===== src/rtl/mc_pkg.sv =====
// Shared definitions for the multicycle MIPS-subset control unit:
// state encoding, opcode/funct values and ULA operation codes.
package mc_pkg;

  // State codes double as the LED debug value, so the encoding is fixed.
  typedef enum logic [3:0] {
    S_FETCH  = 4'd0,
    S_DECODE = 4'd1,
    S_MEMADR = 4'd2,
    S_MEMRD  = 4'd3,
    S_MEMWB  = 4'd4,
    S_MEMWR  = 4'd5,
    S_EXEC   = 4'd6,
    S_ALUWB  = 4'd7,
    S_BRANCH = 4'd8,
    S_ADDIEX = 4'd9,
    S_ADDIWB = 4'd10,
    S_JUMP   = 4'd11
  } state_t;

  // Opcodes (instr[31:26])
  localparam logic [5:0] OP_R    = 6'b000000;
  localparam logic [5:0] OP_LW   = 6'b100011;
  localparam logic [5:0] OP_SW   = 6'b101011;
  localparam logic [5:0] OP_BEQ  = 6'b000100;
  localparam logic [5:0] OP_ADDI = 6'b001000;
  localparam logic [5:0] OP_J    = 6'b000010;

  // R-type funct codes (instr[5:0])
  localparam logic [5:0] FN_ADD = 6'b100000;
  localparam logic [5:0] FN_SUB = 6'b100010;
  localparam logic [5:0] FN_AND = 6'b100100;
  localparam logic [5:0] FN_OR  = 6'b100101;
  localparam logic [5:0] FN_SLT = 6'b101010;

  // ULA operation codes
  localparam logic [2:0] ULA_ADD = 3'b010;
  localparam logic [2:0] ULA_SUB = 3'b110;
  localparam logic [2:0] ULA_AND = 3'b000;
  localparam logic [2:0] ULA_OR  = 3'b001;
  localparam logic [2:0] ULA_SLT = 3'b111;

endpackage


===== src/rtl/ula_decoder.sv =====
// Maps an R-type funct field to the ULA operation code.
// Ports:
//   funct    in  6  instr[5:0]
//   ula_ctrl out 3  ULA operation (unknown funct falls back to add)
module ula_decoder
  import mc_pkg::*;
(
  input  logic [5:0] funct,
  output logic [2:0] ula_ctrl
);

  // funct -> ULA operation lookup
  always_comb begin
    ula_ctrl = ULA_ADD;
    case (funct)
      FN_ADD:  ula_ctrl = ULA_ADD;
      FN_SUB:  ula_ctrl = ULA_SUB;
      FN_AND:  ula_ctrl = ULA_AND;
      FN_OR:   ula_ctrl = ULA_OR;
      FN_SLT:  ula_ctrl = ULA_SLT;
      default: ula_ctrl = ULA_ADD;
    endcase
  end

endmodule


===== src/rtl/multicycle_ctrl.sv =====
// Moore-FSM sequencer for the 8-bit multicycle MIPS-subset datapath.
// One state advance per clk edge with tick=1.
// Ports:
//   clk, rst (async, active-low), tick (step enable), halt (hold in FETCH)
//   op, funct  instruction fields from the IR; zero  ULA result == 0
//   IorD, ALUSrcA, ALUSrcB, ULAControl, PCSrc, RegDst, MemtoReg  datapath selects
//   IRWrite, MemWrite, RegWrite, PCEn  write strobes (gated by tick and rst)
//   state  current state code; instr_cnt  retired count; illegal  sticky bad-op flag
module multicycle_ctrl
  import mc_pkg::*;
#(
  parameter int CNT_W = 8
) (
  input  logic             clk,
  input  logic             rst,
  input  logic             tick,
  input  logic             halt,
  input  logic [5:0]       op,
  input  logic [5:0]       funct,
  input  logic             zero,
  output logic             IorD,
  output logic             ALUSrcA,
  output logic [1:0]       ALUSrcB,
  output logic [2:0]       ULAControl,
  output logic [1:0]       PCSrc,
  output logic             RegDst,
  output logic             MemtoReg,
  output logic             IRWrite,
  output logic             MemWrite,
  output logic             RegWrite,
  output logic             PCEn,
  output logic [3:0]       state,
  output logic [CNT_W-1:0] instr_cnt,
  output logic             illegal
);

  state_t           state_r;
  state_t           state_next_s;
  logic [CNT_W-1:0] instr_cnt_r;
  logic             illegal_r;
  logic             bad_op_s;
  logic [2:0]       ula_exec_s;
  logic             irwrite_s, memwrite_s, regwrite_s, pcwrite_s, branch_s;
  logic             retire_s;
  logic             step_s;

  ula_decoder u_ula_decoder (
    .funct    (funct),
    .ula_ctrl (ula_exec_s)
  );

  // Strobes must vanish the moment rst drops, so rst gates them combinationally.
  assign step_s   = tick & rst;
  assign retire_s = tick & (state_r != S_FETCH) & (state_next_s == S_FETCH);

  // Next-state selection and illegal-opcode detection
  always_comb begin
    state_next_s = S_FETCH;
    bad_op_s     = 1'b0;
    case (state_r)
      S_FETCH:  state_next_s = halt ? S_FETCH : S_DECODE;
      S_DECODE: begin
        case (op)
          OP_LW, OP_SW: state_next_s = S_MEMADR;
          OP_R:         state_next_s = S_EXEC;
          OP_BEQ:       state_next_s = S_BRANCH;
          OP_ADDI:      state_next_s = S_ADDIEX;
          OP_J:         state_next_s = S_JUMP;
          default: begin
            state_next_s = S_FETCH;
            bad_op_s     = 1'b1;
          end
        endcase
      end
      S_MEMADR: state_next_s = (op == OP_LW) ? S_MEMRD : S_MEMWR;
      S_MEMRD:  state_next_s = S_MEMWB;
      S_EXEC:   state_next_s = S_ALUWB;
      S_ADDIEX: state_next_s = S_ADDIWB;
      default:  state_next_s = S_FETCH;  // write-back/terminal states and unused codes 12-15
    endcase
  end

  // Per-state datapath selects and raw (ungated) strobes
  always_comb begin
    IorD       = 1'b0;
    ALUSrcA    = 1'b0;
    ALUSrcB    = 2'b00;
    ULAControl = 3'b000;
    PCSrc      = 2'b00;
    RegDst     = 1'b0;
    MemtoReg   = 1'b0;
    irwrite_s  = 1'b0;
    memwrite_s = 1'b0;
    regwrite_s = 1'b0;
    pcwrite_s  = 1'b0;
    branch_s   = 1'b0;
    case (state_r)
      S_FETCH: begin
        ALUSrcB    = 2'b01;
        ULAControl = ULA_ADD;
        irwrite_s  = ~halt;
        pcwrite_s  = ~halt;
      end
      S_DECODE: begin
        ALUSrcB    = 2'b11;
        ULAControl = ULA_ADD;
      end
      S_MEMADR, S_ADDIEX: begin
        ALUSrcA    = 1'b1;
        ALUSrcB    = 2'b10;
        ULAControl = ULA_ADD;
      end
      S_MEMRD: IorD = 1'b1;
      S_MEMWB: begin
        MemtoReg   = 1'b1;
        regwrite_s = 1'b1;
      end
      S_MEMWR: begin
        IorD       = 1'b1;
        memwrite_s = 1'b1;
      end
      S_EXEC: begin
        ALUSrcA    = 1'b1;
        ULAControl = ula_exec_s;
      end
      S_ALUWB: begin
        RegDst     = 1'b1;
        regwrite_s = 1'b1;
      end
      S_BRANCH: begin
        ALUSrcA    = 1'b1;
        ULAControl = ULA_SUB;
        PCSrc      = 2'b01;
        branch_s   = 1'b1;
      end
      S_ADDIWB: regwrite_s = 1'b1;
      S_JUMP: begin
        PCSrc     = 2'b10;
        pcwrite_s = 1'b1;
      end
      default: begin
        IorD = 1'b0;
      end
    endcase
  end

  assign IRWrite   = irwrite_s & step_s;
  assign MemWrite  = memwrite_s & step_s;
  assign RegWrite  = regwrite_s & step_s;
  assign PCEn      = (pcwrite_s | (branch_s & zero)) & step_s;
  assign state     = state_r;
  assign instr_cnt = instr_cnt_r;
  assign illegal   = illegal_r;

  // State register, retired-instruction counter and sticky illegal flag
  always_ff @(posedge clk or negedge rst) begin
    if (!rst) begin
      state_r     <= S_FETCH;
      instr_cnt_r <= {CNT_W{1'b0}};
      illegal_r   <= 1'b0;
    end else if (tick) begin
      state_r <= state_next_s;
      if (retire_s) begin
        instr_cnt_r <= instr_cnt_r + {{(CNT_W-1){1'b0}}, 1'b1};
      end
      if (bad_op_s && (state_r == S_DECODE)) begin
        illegal_r <= 1'b1;
      end
    end
  end

endmodule


===== config.mk =====
export PLATFORM = ihp-sg13g2
export DESIGN_NAME = multicycle_ctrl
export DESIGN_NICKNAME = d
export VERILOG_FILES = /design/src/rtl/mc_pkg.sv /design/src/rtl/ula_decoder.sv /design/src/rtl/multicycle_ctrl.sv
export SDC_FILE = /design/constraint.sdc
export NUM_CORES = 1
export LEC_CHECK = 0
export BUFFER_PORTS_ARGS = -buffer_cell sg13g2_buf_2
export CAP_MARGIN = 20
export CORE_MARGIN = 20
export CORE_UTILIZATION = 48
export DETAILED_ROUTE_END_ITERATION = 10
export HOLD_SLACK_MARGIN = 0.12
export PLACE_DENSITY = 0.83
export SLEW_MARGIN = 25
export SYNTH_ARGS = -nofsm -noshare
export SYNTH_HDL_FRONTEND = slang
export SYNTH_HIERARCHICAL = 1
export SYNTH_SLANG_ARGS = --single-unit

===== constraint.sdc =====
create_clock -name clk -period 1.6 [get_ports clk]
set_input_delay 0.24 -clock clk [delete_from_list [all_inputs] [get_ports clk]]
set_output_delay 0.24 -clock clk [all_outputs]
set_load 0.02 [all_outputs]

==> results of run 1 <==
## worst max-delay path, cell delays in order (launching register included)
cell and delay, ns:
dfrbpq_1 0.24, buf_1 0.17, nor4_2 0.10, a221oi_1 0.20, nand3b_1 0.14, buf_2 0.15, nor3_1 0.15, xor2_1 0.16
## layout make-up
cell class	count	area, sq um
fillers	206	1180
multi-input cells	108	1150
flip-flops and latches	13	637
repair buffers	57	495
inverters	7	39.9
clock buffers	3	27.2
clock inverters	1	5.44
## synth_stat cells (all sizes together)
master   n
nor2    16
dfrbpq  13
nor3    13
nand2    9
a21oi    8
nand3    8
o21ai    8
buf      7
inv      7
xor2     7
nor4     6
nand2b   5
or2      4
xnor2    4
a221oi   3
a22oi    3
nand4    3
a21o     2
and4     2
nor2b    2
and2     1
mux2     1
nand3b   1
or3      1
or4      1
## sequential cells by signal, summed over array words and instances (netlist names)
signal     count
illegal        1
state          4
instr_cnt      8
## cells by family after synthesis
| kind of cell | Yosys count |
|---|---|
| buffers and inverters | 14 |
| DFF | 13 |
| muxes | 1 |
| AOI/OAI and AO/OA | 24 |
| and+or+nand+nor | 72 |
| xor gates and xnor gates | 11 |
## report_power, final
| group | total, W | internal (W) | switching (W) |
|---|---|---|---|
| Sequential | 0.000614 | 0.000556 | 0.0000582 |
| Combinational | 0.000440 | 0.000172 | 0.000267 |
| Clock | 0.000104 | 0.0000396 | 0.0000647 |
| Total | 0.00116 | 0.000768 | 0.000390 |
## repair_timing
item / in CTS / in global routing
endpoints found under the hold margin: 0 / 0
setup endpoints to repair: 0 / 1
gates resized for setup: 0 / 1
## cells in the final DEF (no fill, tap or decap), drive strengths merged
cell type,n
a21o,2
a21oi,8
a221oi,3
a22oi,3
and2,1
and4,2
buf,60
dfrbpq,13
inv,8
mux2,1
nand2,9
nand2b,5
nand3,8
nand3b,1
nand4,3
nor2,16
nor2b,2
nor3,13
nor4,6
o21ai,8
or2,4
or3,1
or4,1
xnor2,4
xor2,7
## per-layer routing
| layer | up-vias | global-route usage [%] | part of all wire, % |
|---|---|---|---|
| Metal3 | 37 | 7.90 | 37 |
| Metal1 | 595 | - | - |
| Metal4 | 0 | 0 | 2.5 |
| Metal5 | - | 0 | 0 |
| Metal2 | 531 | 17.6 | 60 |
## worst max path at each step
| stage | end | slack (ns) |
|---|---|---|
| after global placement | instr_cnt[7]$_DFFE_PN0P_ | 0.22 |
| after detailed placement | instr_cnt[1]$_DFFE_PN0P_ | 0.10 |
| after floorplan | RegWrite | 0.37 |
| final | instr_cnt[1]$_DFFE_PN0P_ | 0.16 |
| after global routing | instr_cnt[1]$_DFFE_PN0P_ | 0.05 |
| after CTS | instr_cnt[1]$_DFFE_PN0P_ | 0.14 |
## stage by stage
| step | util (%) | area [sq um] | setup WS (ns) |
|---|---|---|---|
| 2_1_floorplan | - | 1890 | 0.373 |
| 3_3_place_gp | 65.5 | 2320 | 0.220 |
| 3_5_place_dp | 65.5 | 2320 | 0.105 |
| 4_1_cts | 66.5 | 2350 | 0.143 |
| 5_1_grt | 66.5 | 2350 | 0.0479 |
| 6_report | 66.5 | 2350 | 0.162 |
==> results.json, run 1 <==
{
  "cts_buffer_depth": 2,
  "crit_path_start_kind": "register",
  "synth.area.top_cells": "dfrbpq_1 (34%), nor3_1 (6.3%), nor4_2 (5.8%), nor2_1 (5.4%), xor2_1 (5.4%)",
  "clockRootBuffer": "buf_2",
  "hold_viol": 0,
  "cts.sinks": 13,
  "yosys_warnings": 4,
  "critPathRequiredTime_ns": 1.64,
  "start_util_pct": 53.3,
  "wl_per_cell_um": 24.0,
  "synth-seq-cells": 13,
  "period_needed_ns": 1.44,
  "rows": 15,
  "grt_max_degree": 9,
  "syn_inst": 135,
  "drive_gt1_share_pct": 32.8,
  "synth.avg_cell_area_sq_um": 14.0,
  "portBuffers": 44,
  "path_clk_slew_ns": 0.08,
  "rr_worst_depth": 7,
  "reg2reg_slack_ns": 0.16,
  "relSlewSlack_pct": 89.0,
  "viasPerCell": 6.15,
  "min_to": "instr_cnt[7]$_DFFE_PN0P_",
  "seq_area_frac_synth_pct": 33.8,
  "overflow": 0,
  "yosys.area_share.simple_pct": 38.3,
  "maxCapViolCount": 0,
  "syn_to_final_growth_pct": 24.8,
  "cts_tree": "built",
  "synth_area_sq_um": 1890,
  "dr.first_iter.drc_count": 62,
  "worstPathArrival_ns": 1.48,
  "synth_nets": 152,
  "reg2reg_from": "state[2]$_DFFE_PN0P_",
  "num_vias": 1163,
  "die_y_um": 103,
  "setup_tns_ns": 0,
  "hp-class": "reg2reg",
  "rsz0062_at_grt": "no",
  "timing.fmax_ghz": 0.695,
  "reg2reg_to": "instr_cnt[1]$_DFFE_PN0P_",
  "hold_slack_ns": 0.284,
  "cp_max_fo": 8,
  "grt_pass1_wl_um": 7210,
  "route.metal3.wl_um": 1680,
  "hpwl_um": 3850,
  "synth_mux_area_share_pct": 1.06,
  "drc": 0,
  "postCtsSetupRepairBufs": 0,
  "wl_um": 4530,
  "total_power_w": 0.00116,
  "synth_cell_types": 32,
  "whs_path_depth": 1,
  "p_leak_nw": 82.1,
  "wl_metal2_um": 2730,
  "place_inst": 185,
  "gp_congestion": 0.519,
  "die_w_um": 103,
  "numCtsBuffers": 3,
  "synth_top_area_cell": "dfrbpq_1",
  "nets": 207,
  "clock_skew_ns": 0.00509,
  "critical_path_class": "reg2reg",
  "ios": 45,
  "core_region_area_sq_um": 3540,
  "wl_metal4_um": 112,
  "synthDominantCellAreaShare_pct": 33.8,
  "grt_pass1_vias": 1105,
  "tightestPinTransition_ns": 0.276,
  "synth_comb_area_leader": "simple AND/OR/NAND/NOR gates",
  "irDropWorstVdd_mv": 5.31,
  "synth_xor_xnor_area_share_pct": 8.47,
  "num_tap_cells": 0,
  "clock_latency_ns": 0.17,
  "postRouteAntennaNets": 0,
  "power_density_nw_per_um2": 492,
  "grt.total_usage_pct": 6.06,
  "dieArea_sq_um": 10500,
  "critPathCaptureType": "register",
  "drv_fanout": 0,
  "drt_pre_antenna_iters": 4,
  "n_antenna_cell": 0,
  "min_from": "instr_cnt[7]$_DFFE_PN0P_",
  "layout_worst_path_cycle_share_pct": 89.9,
  "fin_cells": 189,
  "slew_violations": 0,
  "htreeDepth": 1,
  "synth_compound_area_share_pct": 13.1,
  "status": "complete, no violations",
  "hold_buffers": 0,
  "setup_viol": 0,
  "antenna_found_initial": 0,
  "worstSetupStartpoint": "state[2]$_DFFE_PN0P_"
}
(Power assumes the default switching activity.)
==> run 2, diff against run 1 <==
Settings changed: CORE_UTILIZATION 48 to 42, PLACE_DENSITY 0.83 to 0.75, SKIP_CTS_REPAIR_TIMING set to 1.
==> run 2 against run 1 <==
Effect of this change: total power decreased by 0.56%; combinational power decreased by 3%; maximum frequency decreased by 2.2%; first-iteration DRC count increased by 26%; count of clock-buffer cells in the layout unchanged; highest routed layer unchanged.
==> results.json, run 2 (synthesis results as in run 1) <==
{
  "status": "complete, no violations",
  "crit_chain": "nand2b_2 > nor4_2 > a221oi_1 > nand3b_1 > buf_1 > nor4_2 > xor2_1",
  "nets": 206,
  "reg2reg_to": "instr_cnt[6]$_DFFE_PN0P_",
  "min_from": "instr_cnt[7]$_DFFE_PN0P_",
  "grt_pass1_vias": 1153,
  "viasPerCell": 6.04,
  "cp_max_fo": 8,
  "dr.first_iter.drc_count": 78,
  "fin_ws_ns": 0.130,
  "rsz0062_at_grt": "no",
  "wl_metal4_um": 117,
  "num_tap_cells": 0,
  "cts_buffer_depth": 2,
  "critPathRequiredTime_ns": 1.65,
  "gp_congestion": 0.538,
  "path_clk_slew_ns": 0.07,
  "layout_commonest_cell": "buf_2",
  "tightestPinTransition_ns": 0.298,
  "hold_slack_ns": 0.291,
  "overflow": 0,
  "rows": 17,
  "crit_top_cell": "nor4_2",
  "num_vias": 1135,
  "fillers": 261,
  "period_needed_ns": 1.47,
  "slew_violations": 0,
  "wl_per_cell_um": 24.7,
  "largest_reg_flops": 8,
  "grt_max_degree": 9,
  "dp_slack_ns": 0.112,
  "start_util_pct": 44.0,
  "antenna_found_initial": 0,
  "route.metal3.wl_um": 1790,
  "die_w_um": 107,
  "drc": 0,
  "ios": 45,
  "cts_tree": "built",
  "slowest_delay_ns": 0.28,
  "htreeDepth": 1,
  "setup_viol": 0,
  "clockRootBuffer": "buf_2",
  "core_region_area_sq_um": 4290,
  "maxCapViolCount": 0,
  "die_y_um": 107,
  "critical_path_class": "reg2reg",
  "grt_pass1_wl_um": 7250,
  "drv_fanout": 0,
  "layout_common_cells": "buf_2 (48), nor2_1 (14), nor3_1 (13)",
  "cts.sinks": 13,
  "crit_path_start_kind": "register",
  "slowest_stage": "dfrbpq_1",
  "wl_metal2_um": 2740,
  "worstPathArrival_ns": 1.52,
  "reg2reg_slack_ns": 0.13,
  "syn_to_final_growth_pct": 24.6,
  "rr_worst_depth": 7,
  "wl_um": 4650,
  "critPathCaptureType": "register",
  "grt.total_usage_pct": 5.80,
  "drt_pre_antenna_iters": 4,
  "hold_viol": 0,
  "numCtsBuffers": 3,
  "relSlewSlack_pct": 88.1,
  "whs_path_depth": 1,
  "p_leak_nw": 131,
  "irDropWorstVdd_mv": 3.58,
  "min_to": "instr_cnt[7]$_DFFE_PN0P_",
  "portBuffers": 44,
  "layout_worst_path_cycle_share_pct": 91.9,
  "postRouteAntennaNets": 0,
  "setup_tns_ns": 0,
  "drive_gt1_share_pct": 34.0,
  "hpwl_um": 3930,
  "timing.fmax_ghz": 0.680,
  "reg2reg_from": "state[1]$_DFFE_PN0P_",
  "dieArea_sq_um": 11400,
  "n_antenna_cell": 0,
  "clock_latency_ns": 0.17,
  "power_density_nw_per_um2": 490,
  "hp-class": "reg2reg",
  "clock_skew_ns": 0.00247
}
==> run 2: cell count changes in the layout (fill, tap and decap cells not counted), sizes merged <==
| cell | before | now |
|---|---|---|
| buf | 60 | 59 |
==> run 2: stage by stage <==
stage          instance area [sq um]  std cells  power (W)  utilization, %
2_1_floorplan                   1890        135   0.000885               -
3_3_place_gp                    2310        184    0.00105            53.9
3_5_place_dp                    2310        184    0.00106            53.9
4_1_cts                         2340        188    0.00116            54.7
5_1_grt                         2350        188    0.00122            54.8
6_report                        2350        188    0.00115            54.8
==> run 2: final cells by class <==
class / count / area, sq um / area share, %
clock buffers: 3 / 27.2 / 1.16
clock inverters: 1 / 5.44 / 0.232
inverters: 7 / 41.7 / 1.78
multi-input cells: 108 / 1150 / 48.9
flip-flops and latches: 13 / 639 / 27.2
repair buffers: 56 / 488 / 20.8
==> run 2: worst max-delay path by stage <==
stage / startpoint / cells after the start / endpoint / slack, ns
after global routing: state[1]$_DFFE_PN0P_ / 7 / instr_cnt[6]$_DFFE_PN0P_ / 0.01
after global placement: op[2] / 8 / instr_cnt[7]$_DFFE_PN0P_ / 0.20
after floorplan: state[2]$_DFFE_PN0P_ / 5 / RegWrite / 0.37
after CTS: state[0]$_DFFE_PN0P_ / 7 / PCEn / 0.07
final: state[1]$_DFFE_PN0P_ / 7 / instr_cnt[6]$_DFFE_PN0P_ / 0.13
after detailed placement: op[1] / 8 / instr_cnt[6]$_DFFE_PN0P_ / 0.11
==> run 2: per-layer routing <==
metal	track usage, %	part of all wire, %	vias up
Metal1	-	-	593
Metal5	0	0	-
Metal3	8.10	39	29
Metal4	0	2.5	0
Metal2	16.2	59	513
==> run 2: worst max-delay path: cells and delay by family (launching register included) <==
| family | cells | cell delay [ns] |
|---|---|---|
| flops | 1 | 0.28 |
| compound gates | 1 | 0.20 |
| xor+xnor | 1 | 0.13 |
| buf+inv | 1 | 0.18 |
| simple gates | 4 | 0.56 |
==> run 2: power breakdown <==
group / internal, W / switching (W) / total (W)
logic: 0.000172 / 0.000256 / 0.000428
clock network: 0.0000395 / 0.0000635 / 0.000103
registers: 0.000557 / 0.0000631 / 0.000620
==> run 3, diff against run 2 <==
Settings changed: BUFFER_PORTS_ARGS -buffer_cell sg13g2_buf_2 to -buffer_cell sg13g2_buf_4, CTS_BUF_LIST set to sg13g2_buf_16.
==> run 3 against run 2 <==
Effect of this change: flip-flop and latch count did not move; largest power group unchanged; first-iteration DRC count rose by 19%; worst hold slack got worse by 0.0093 ns; register-to-register slack barely moved; sequential share of layout area fell by 3.5 points.
==> results.json, run 3 (synthesis results as in run 1) <==
{
  "portBuffers": 44,
  "n_antenna_cell": 0,
  "hpwl_um": 3880,
  "worstPathArrival_ns": 1.47,
  "viasPerCell": 6.25,
  "critPathCaptureType": "register",
  "clockRootBuffer": "buf_16",
  "total_power_w": 0.00149,
  "wl_metal4_um": 145,
  "irDropWorstVdd_mv": 2.52,
  "grt_pass1_vias": 1175,
  "critical-path-top-delay-family": "simple AND/OR/NAND/NOR gates",
  "clock_latency_ns": 0.12,
  "critPathRequiredTime_ns": 1.59,
  "hold_viol": 0,
  "reg2reg_slack_ns": 0.12,
  "drc": 0,
  "fin_ws_ns": 0.119,
  "drive_gt1_share_pct": 33.0,
  "grt_max_degree": 9,
  "cts_buffer_depth": 2,
  "wl_um": 4810,
  "whs_path_depth": 1,
  "drt_pre_antenna_iters": 4,
  "seqPwrFrac_pct": 42.4,
  "relSlewSlack_pct": 89.6,
  "path_clk_slew_ns": 0.02,
  "gp_congestion": 0.546,
  "place_inst": 184,
  "p_sw_w": 0.000420,
  "power_density_nw_per_um2": 553,
  "wl_metal2_um": 2730,
  "postRouteAntennaNets": 0,
  "cts_tree": "built",
  "slowest_stage": "dfrbpq_1",
  "p_sw_share_pct": 28.2,
  "drv_fanout": 0,
  "setup_viol": 0,
  "grt.total_usage_pct": 6.03,
  "maxCapViolCount": 0,
  "dieArea_sq_um": 11400,
  "cp_max_fo": 8,
  "rr_worst_depth": 7,
  "tightestPinTransition_ns": 0.261,
  "slowest_delay_ns": 0.25,
  "numCtsBuffers": 3,
  "p_comb_share_pct": 33.1,
  "start_util_pct": 44.0,
  "crit_top_cell": "nor4_2",
  "overflow": 0,
  "die_w_um": 107,
  "intPower_w": 0.00107,
  "crit_path_start_kind": "register",
  "syn_to_final_growth_pct": 42.9,
  "status": "complete, no violations",
  "path_buf_inv": 1,
  "crit_chain": "nand2b_2 > nor4_2 > a221oi_1 > nand3b_1 > buf_1 > nor4_2 > xor2_1",
  "timing.fmax_ghz": 0.675,
  "final_core_util_pct": 62.8,
  "nets": 206,
  "rows": 17,
  "fin_cells": 188,
  "wl_per_cell_um": 25.6,
  "pwr-share-clk_pct": 24.5,
  "layout_common_cells": "buf_4 (44), nor2_1 (14), nor3_1 (13), dfrbpq_1 (13), buf_1 (11)",
  "dp_slack_ns": 0.170,
  "min_from": "illegal$_DFFE_PN0P_",
  "antenna_found_initial": 0,
  "setup_tns_ns": 0,
  "dr.first_iter.drc_count": 93,
  "layout_commonest_cell": "buf_4",
  "slew_violations": 0,
  "layout_worst_path_cycle_share_pct": 92.6,
  "reg2reg_to": "instr_cnt[5]$_DFFE_PN0P_",
  "num_vias": 1175,
  "core_region_area_sq_um": 4290,
  "clock_skew_ns": 0.000342,
  "reg2reg_from": "state[1]$_DFFE_PN0P_",
  "rsz0062_at_grt": "no",
  "route.metal3.wl_um": 1930,
  "period_needed_ns": 1.48,
  "critical_path_class": "reg2reg",
  "num_tap_cells": 0,
  "hp-class": "reg2reg",
  "htreeDepth": 1,
  "largest_reg_flops": 8,
  "die_y_um": 107,
  "p_leak_nw": 120,
  "min_to": "illegal$_DFFE_PN0P_",
  "ios": 45,
  "worstSetupStartpoint": "state[1]$_DFFE_PN0P_",
  "grt_pass1_wl_um": 7630,
  "cts.sinks": 13
}
==> run 3: cell types whose count changed in the layout (fill, tap and decap cells not counted) <==
| cell | previous run | this run |
|---|---|---|
| buf_2 | 48 | 1 |
| inv_2 | 2 | 1 |
| buf_16 | 0 | 3 |
| inv_1 | 6 | 7 |
| buf_4 | 0 | 44 |
| dfrbpq_1 | 12 | 13 |
| dfrbpq_2 | 1 | 0 |
==> run 3: how the worst max path moves through the flow <==
stage	to	slack (ns)	cells after the start
floorplan	RegWrite	0.37	5
detailed placement	instr_cnt[7]$_DFFE_PN0P_	0.17	8
global placement	instr_cnt[7]$_DFFE_PN0P_	0.22	8
global route	PCEn	0.008	7
CTS	instr_cnt[5]$_DFFE_PN0P_	0.14	7
finish	instr_cnt[5]$_DFFE_PN0P_	0.12	7
==> run 3: area by class of cell <==
type / instances / area (sq um)
fillers: 231 / 1590
multi-input cells: 108 / 1150
repair buffers: 56 / 728
flip-flops and latches: 13 / 637
clock buffers: 3 / 136
inverters: 7 / 39.9
clock inverters: 1 / 5.44
==> run 3: worst reg2reg max path, delay by kind of cell, from the launching register on <==
family / cells / stage delay (ns)
simple gates: 4 / 0.58
flops: 1 / 0.25
compound gates: 1 / 0.19
buf+inv: 1 / 0.19
xor+xnor: 1 / 0.14
==> run 3: power groups by stage <==
stage / logic (W) / registers, W / clock network (W)
floorplan: 0.000216 / 0.000669 / 0
global placement: 0.000484 / 0.000630 / 0
detailed placement: 0.000491 / 0.000634 / 0
CTS: 0.000498 / 0.000633 / 0.000368
global route: 0.000536 / 0.000642 / 0.000378
finish: 0.000493 / 0.000632 / 0.000365
==> run 3: layer usage <==
layer / vias up / GRT usage [%] / part of all wire (%)
Metal1: 596 / - / -
Metal2: 533 / 16.8 / 57
Metal3: 46 / 8.43 / 40
Metal4: 0 / 0 / 3.0
Metal5: - / 0 / 0
==> run 3: per-stage QoR <==
stage	hold slack [ns]	area (sq um)
after floorplan	0.316	1890
after global placement	0.269	2550
after detailed placement	0.278	2550
after CTS	0.287	2690
after global routing	0.292	2690
final	0.282	2690
